### src/rtl/display_share_arbiter.sv
// Round-robin time-slice arbiter sharing one two-digit hex display among four
// requesters; the current owner's byte is forwarded to the display driver.
module display_share_arbiter #(
    parameter int unsigned DWELL_TICKS = 50000000
) (
    input  logic        clk,
    input  logic        reset,
    input  logic [3:0]  req,
    input  logic [31:0] val,
    output logic [7:0]  n,
    output logic        blank,
    output logic [3:0]  grant,
    output logic [1:0]  owner,
    output logic        slot_done
);

    localparam int unsigned CW = (DWELL_TICKS > 1) ? $clog2(DWELL_TICKS) : 1;
    localparam logic [CW-1:0] LAST = CW'(DWELL_TICKS - 1);

    typedef enum logic [0:0] {
        IDLE = 1'b0,
        SHOW = 1'b1
    } state_t;

    state_t        state_r;
    logic [CW-1:0] cnt_r;
    logic [1:0]    ptr_r;

    logic [2:0]    pick_s;
    logic          win_s;
    logic [1:0]    win_idx_s;
    logic [7:0]    win_val_s;
    logic [7:0]    owner_val_s;
    logic          slot_end_s;

    // Returns {found, index} of the first set request at or after start (mod 4).
    function automatic logic [2:0] rr_pick(input logic [3:0] r, input logic [1:0] start);
        logic [2:0] res;
        logic [1:0] idx;
        res = 3'b000;
        for (int i = 3; i >= 0; i--) begin
            idx = start + 2'(i);
            if (r[idx]) begin
                res = {1'b1, idx};
            end
        end
        return res;
    endfunction

    // Winner search and slot-end detection for the current cycle.
    always_comb begin
        pick_s      = rr_pick(req, ptr_r);
        win_s       = pick_s[2];
        win_idx_s   = pick_s[1:0];
        win_val_s   = val[{win_idx_s, 3'b000} +: 8];
        owner_val_s = val[{owner, 3'b000} +: 8];
        slot_end_s  = (req[owner] == 1'b0) || (cnt_r == LAST);
    end

    // Ownership state machine; ptr_r is owner+1 except straight after reset.
    always_ff @(posedge clk or posedge reset) begin
        if (reset) begin
            state_r   <= IDLE;
            cnt_r     <= '0;
            ptr_r     <= 2'd0;
            n         <= 8'h00;
            blank     <= 1'b1;
            grant     <= 4'b0000;
            owner     <= 2'd0;
            slot_done <= 1'b0;
        end else begin
            case (state_r)
                IDLE: begin
                    slot_done <= 1'b0;
                    if (win_s) begin
                        state_r <= SHOW;
                        owner   <= win_idx_s;
                        grant   <= 4'b0001 << win_idx_s;
                        ptr_r   <= win_idx_s + 2'd1;
                        cnt_r   <= '0;
                        blank   <= 1'b0;
                        n       <= win_val_s;
                    end else begin
                        state_r <= IDLE;
                    end
                end
                SHOW: begin
                    if (slot_end_s) begin
                        slot_done <= 1'b1;
                        cnt_r     <= '0;
                        // Early release never finds the owner; expiry may re-grant it last.
                        if (win_s) begin
                            owner <= win_idx_s;
                            grant <= 4'b0001 << win_idx_s;
                            ptr_r <= win_idx_s + 2'd1;
                            n     <= win_val_s;
                        end else begin
                            state_r <= IDLE;
                            grant   <= 4'b0000;
                            blank   <= 1'b1;
                        end
                    end else begin
                        slot_done <= 1'b0;
                        n         <= owner_val_s;
                        cnt_r     <= cnt_r + CW'(1);
                    end
                end
                default: begin
                    state_r   <= IDLE;
                    grant     <= 4'b0000;
                    blank     <= 1'b1;
                    slot_done <= 1'b0;
                end
            endcase
        end
    end

endmodule

### config.mk
export PLATFORM = asap7
export DESIGN_NAME = display_share_arbiter
export DESIGN_NICKNAME = d
export VERILOG_FILES = /design/src/rtl/display_share_arbiter.sv
export SDC_FILE = /design/constraint.sdc
export NUM_CORES = 1
export LEC_CHECK = 0
export BUFFER_PORTS_ARGS = -buffer_cell BUFx2_ASAP7_75t_R
export CORE_UTILIZATION = 58
export CORNER = BC
export CTS_CLUSTER_DIAMETER = 8
export DETAILED_ROUTE_END_ITERATION = 10
export PLACE_DENSITY_LB_ADDON = 0.2
export SLEW_MARGIN = 40
export SYNTH_ARGS = -nofsm -noshare
export SYNTH_HDL_FRONTEND = slang
export SYNTH_SLANG_ARGS = --single-unit
### constraint.sdc
# times in ps, capacitances in fF
create_clock -name clk -period 315 [get_ports clk]
set_clock_uncertainty 15 [all_clocks]
set_input_delay 94.5 -clock clk [delete_from_list [all_inputs] [get_ports clk]]
set_output_delay 94.5 -clock clk [all_outputs]
set_load 2 [all_outputs]
==> results.md <==
- Post-route setup slack: 33.0 ps
- Mean Syn Cell Area: 0.129 um^2
- CP startpoint kind: flip-flop
- CTS Buf Count: 5
- Main synth FF type: DFFASRHQNx1
- RSZ-0062 raised after global routing: false
- Row cnt: 33
- Post-Syn Area: 47.6 um^2
- Slew @ Worst Pin: 125 ps
- Int Power: 632 uW
- Status: finished, final reports clean
- Slew margin rel.: 60.9%
- P per Cell Area: 20500 nW/um^2
- Fin Setup TNS: 0 ps
- CP arrival: 172 ps
- R2R cell count: 7
- Routed vias: 3730
- DRT Pass-1 Iters: 3
- Sink Count: 45
- Worst IR Drop VDD: 8030 uV
- Comb power frac: 65.4%
- Period utilization: 89.5%
- Post-CTS setup repair buffer count: 0
- Final hold vios: 0
- Worst R2R End: owner[0]$_DFFE_PP0P_
- Hold_sp: cnt_r[20]$_DFFE_PP0P_
- H-tree depth: 2
- Switch share: 44.7%
- Diode count: 0
- Clk Latency, worst-skew pair: 41 ps
- Crit Path Class: flip-flop to output pin
- DP HPWL: 713 um
- Cell leakage power: 0.0264 uW
- Clk slew on worst S/H paths: 31 ps
- Routed length per placed instance: 1.74 um
- Register area share after synthesis: 35.8%
- Root buffer cell: BUFx2
- Slew Viols, Final: 0
- Routed M4 length: 108 um
- Wl on M2: 333 um
- Reg2reg start: cnt_r[17]$_DFFE_PP0P_
- Worst-case clock buffer depth: 2
- Sw Pwr: 510 uW
- Reg power frac: 24.5%
- CTS tree: done
- Core region area: 80.4 um^2
- Max-cap violations: 0
- Clock Power Share: 10.1%
- HP Class: flip-flop to flip-flop
- Area growth syn-to-layout: 16.8%
- Final setup viols: 0
- Hold path cells: 1
- Dpl ws: 27.6 ps
- Vias in the first global route: 3484
- Die W: 11.1 um
- YS warnings: 1
- Worst Path Max Fanout: 25
- Share of cells above drive strength 1: 33.3%
- # port buffers: 53
- IO Pins: 54
- Total gr overflow: 0
- Gpl congestion: 0.537
- Post-layout util: 69.3%
- Die area: 122 um^2
- Initial DRC count: 99
- # fillers: 420
- CP Capture Type: output pin
- Synthesized instance count: 368
- Cell variety after synth: 30
- Fin crit period: 282 ps
- Final wirelength: 918 um
- FF-to-FF setup slack: 39 ps
- M3 WL: 453 um
- Largest net degree at the start of global routing: 26
- Initial Util: 59.3%
- Antenna Nets Post-Route: 0
- CP required: 206 ps
- Worst hold endpoint: cnt_r[20]$_DFFE_PP0P_
- GR Util All Layers: 9.40%
- Flops & latches, synth: 45
- First-pass GRT wire length: 1560 um
- Drt drc: 0
- Post-cts sizing count: 0
- Nets: 501
- Die H: 11.1 um
- Vias/cell: 7.05
- # hold bufs at CTS: 0
- Ys async rst share: 100%
- Fmax: 3550 MHz
-- cells in the final DEF (no fill, tap or decap), drive strengths merged, types with 12 or more instances in the layout --
master,n
OR4,16
AOI21,17
BUF,79
TIEHI,45
INV,51
NAND2,14
OR2,12
OA211,28
AO21,44
DFFASRHQN,45
OA21,16
OAI21,40
-- per-stage QoR --
step,hold slack [ps],area (um^2),power (uW),std cells
global placement,24.7,55.0,1030,522
finish,25.4,55.7,1140,529
CTS,25.3,55.7,1140,529
detailed placement,25.1,55.0,1030,522
global route,27.5,55.7,1190,529
floorplan,23.0,49.6,911,412
-- per-layer routing --
metal	up-vias	global-route usage (%)	share of wire (%)
M1	1446	-	-
M2	2010	21.9	36
M3	248	18.6	49
M4	26	3.42	12
M5	0	2.12	2.4
M6	0	0	0
M7	-	0	0
-- sequential cells by signal (all words and copies together) (netlist names) --
name and cells:
cnt_r 26, n 8, grant 4, owner 2
ptr_r 2, blank 1, slot_done 1, state_r 1
-- synthesized netlist by cell type, types with 4 or more instances --
| cell | n | area, um^2 |
|---|---|---|
| OA211x2 | 28 | 3.27 |
| AOI21x1 | 17 | 1.98 |
| OAI21x1 | 40 | 4.67 |
| AND3x1 | 6 | 0.525 |
| OR3x1 | 8 | 0.700 |
| OA21x2 | 16 | 1.63 |
| AOI211x1 | 8 | 1.40 |
| NOR2x1 | 7 | 0.612 |
| BUFx2 | 25 | 1.82 |
| OR4x1 | 14 | 1.43 |
| AND2x2 | 4 | 0.350 |
| INVx1 | 50 | 2.19 |
| AO21x1 | 44 | 3.85 |
| OA22x2 | 8 | 1.17 |
| OR2x2 | 11 | 0.962 |
| NAND2x1 | 14 | 1.22 |
| DFFASRHQNx1 | 45 | 17.1 |
| AND4x1 | 4 | 0.408 |
-- cells by family after synthesis --
family | after synthesis | share of synthesized area [%]
xor+xnor | 1 | 0.337
other cells | 1 | 0.0918
simple gates | 78 | 15.7
fa+ha+maj | 1 | 0.275
flops | 45 | 35.8
buf+inv | 79 | 9.52
compound gates | 163 | 38.2
-- power groups by stage --
stage / clock (uW) / sequential, uW / combinational [uW]
5_1_grt: 122 / 283 / 782
6_report: 115 / 280 / 747
3_3_place_gp: 0 / 285 / 743
3_5_place_dp: 0 / 285 / 747
2_1_floorplan: 0 / 273 / 637
4_1_cts: 116 / 280 / 748
-- final cells by class --
type                            instances  area, um^2  area share (%)
Inverter                               50        2.19            3.93
Clock inverter                          1      0.0729           0.131
Sequential cell                        45        17.1            30.6
Timing Repair Buffer                   73        5.85            10.5
Tie cell                               45        1.97            3.54
Clock buffer                            6       0.598            1.07
Multi-Input combinational cell        243        26.0            46.7
Tap cell                               66        1.92            3.46
-- worst max-delay path, stage by stage (launching register included) --
cell	delay [ps]
DFFASRHQNx1	58
BUFx3	35
INVx1	16
BUFx2	18
-- how the worst max path moves through the flow --
stage	startpoint	to	slack [ps]	cells past startpoint
global placement	req[0]	cnt_r[12]$_DFFE_PP0P_	28	8
global route	owner[1]$_DFFE_PP0P_	owner[1]	26	3
detailed placement	req[0]	cnt_r[12]$_DFFE_PP0P_	28	8
CTS	owner[1]$_DFFE_PP0P_	owner[1]	35	3
finish	owner[1]$_DFFE_PP0P_	owner[1]	33	3
floorplan	cnt_r[1]$_DFFE_PP0P_	cnt_r[25]$_DFFE_PP0P_	27	8
Power figures use the tool's default switching activity.
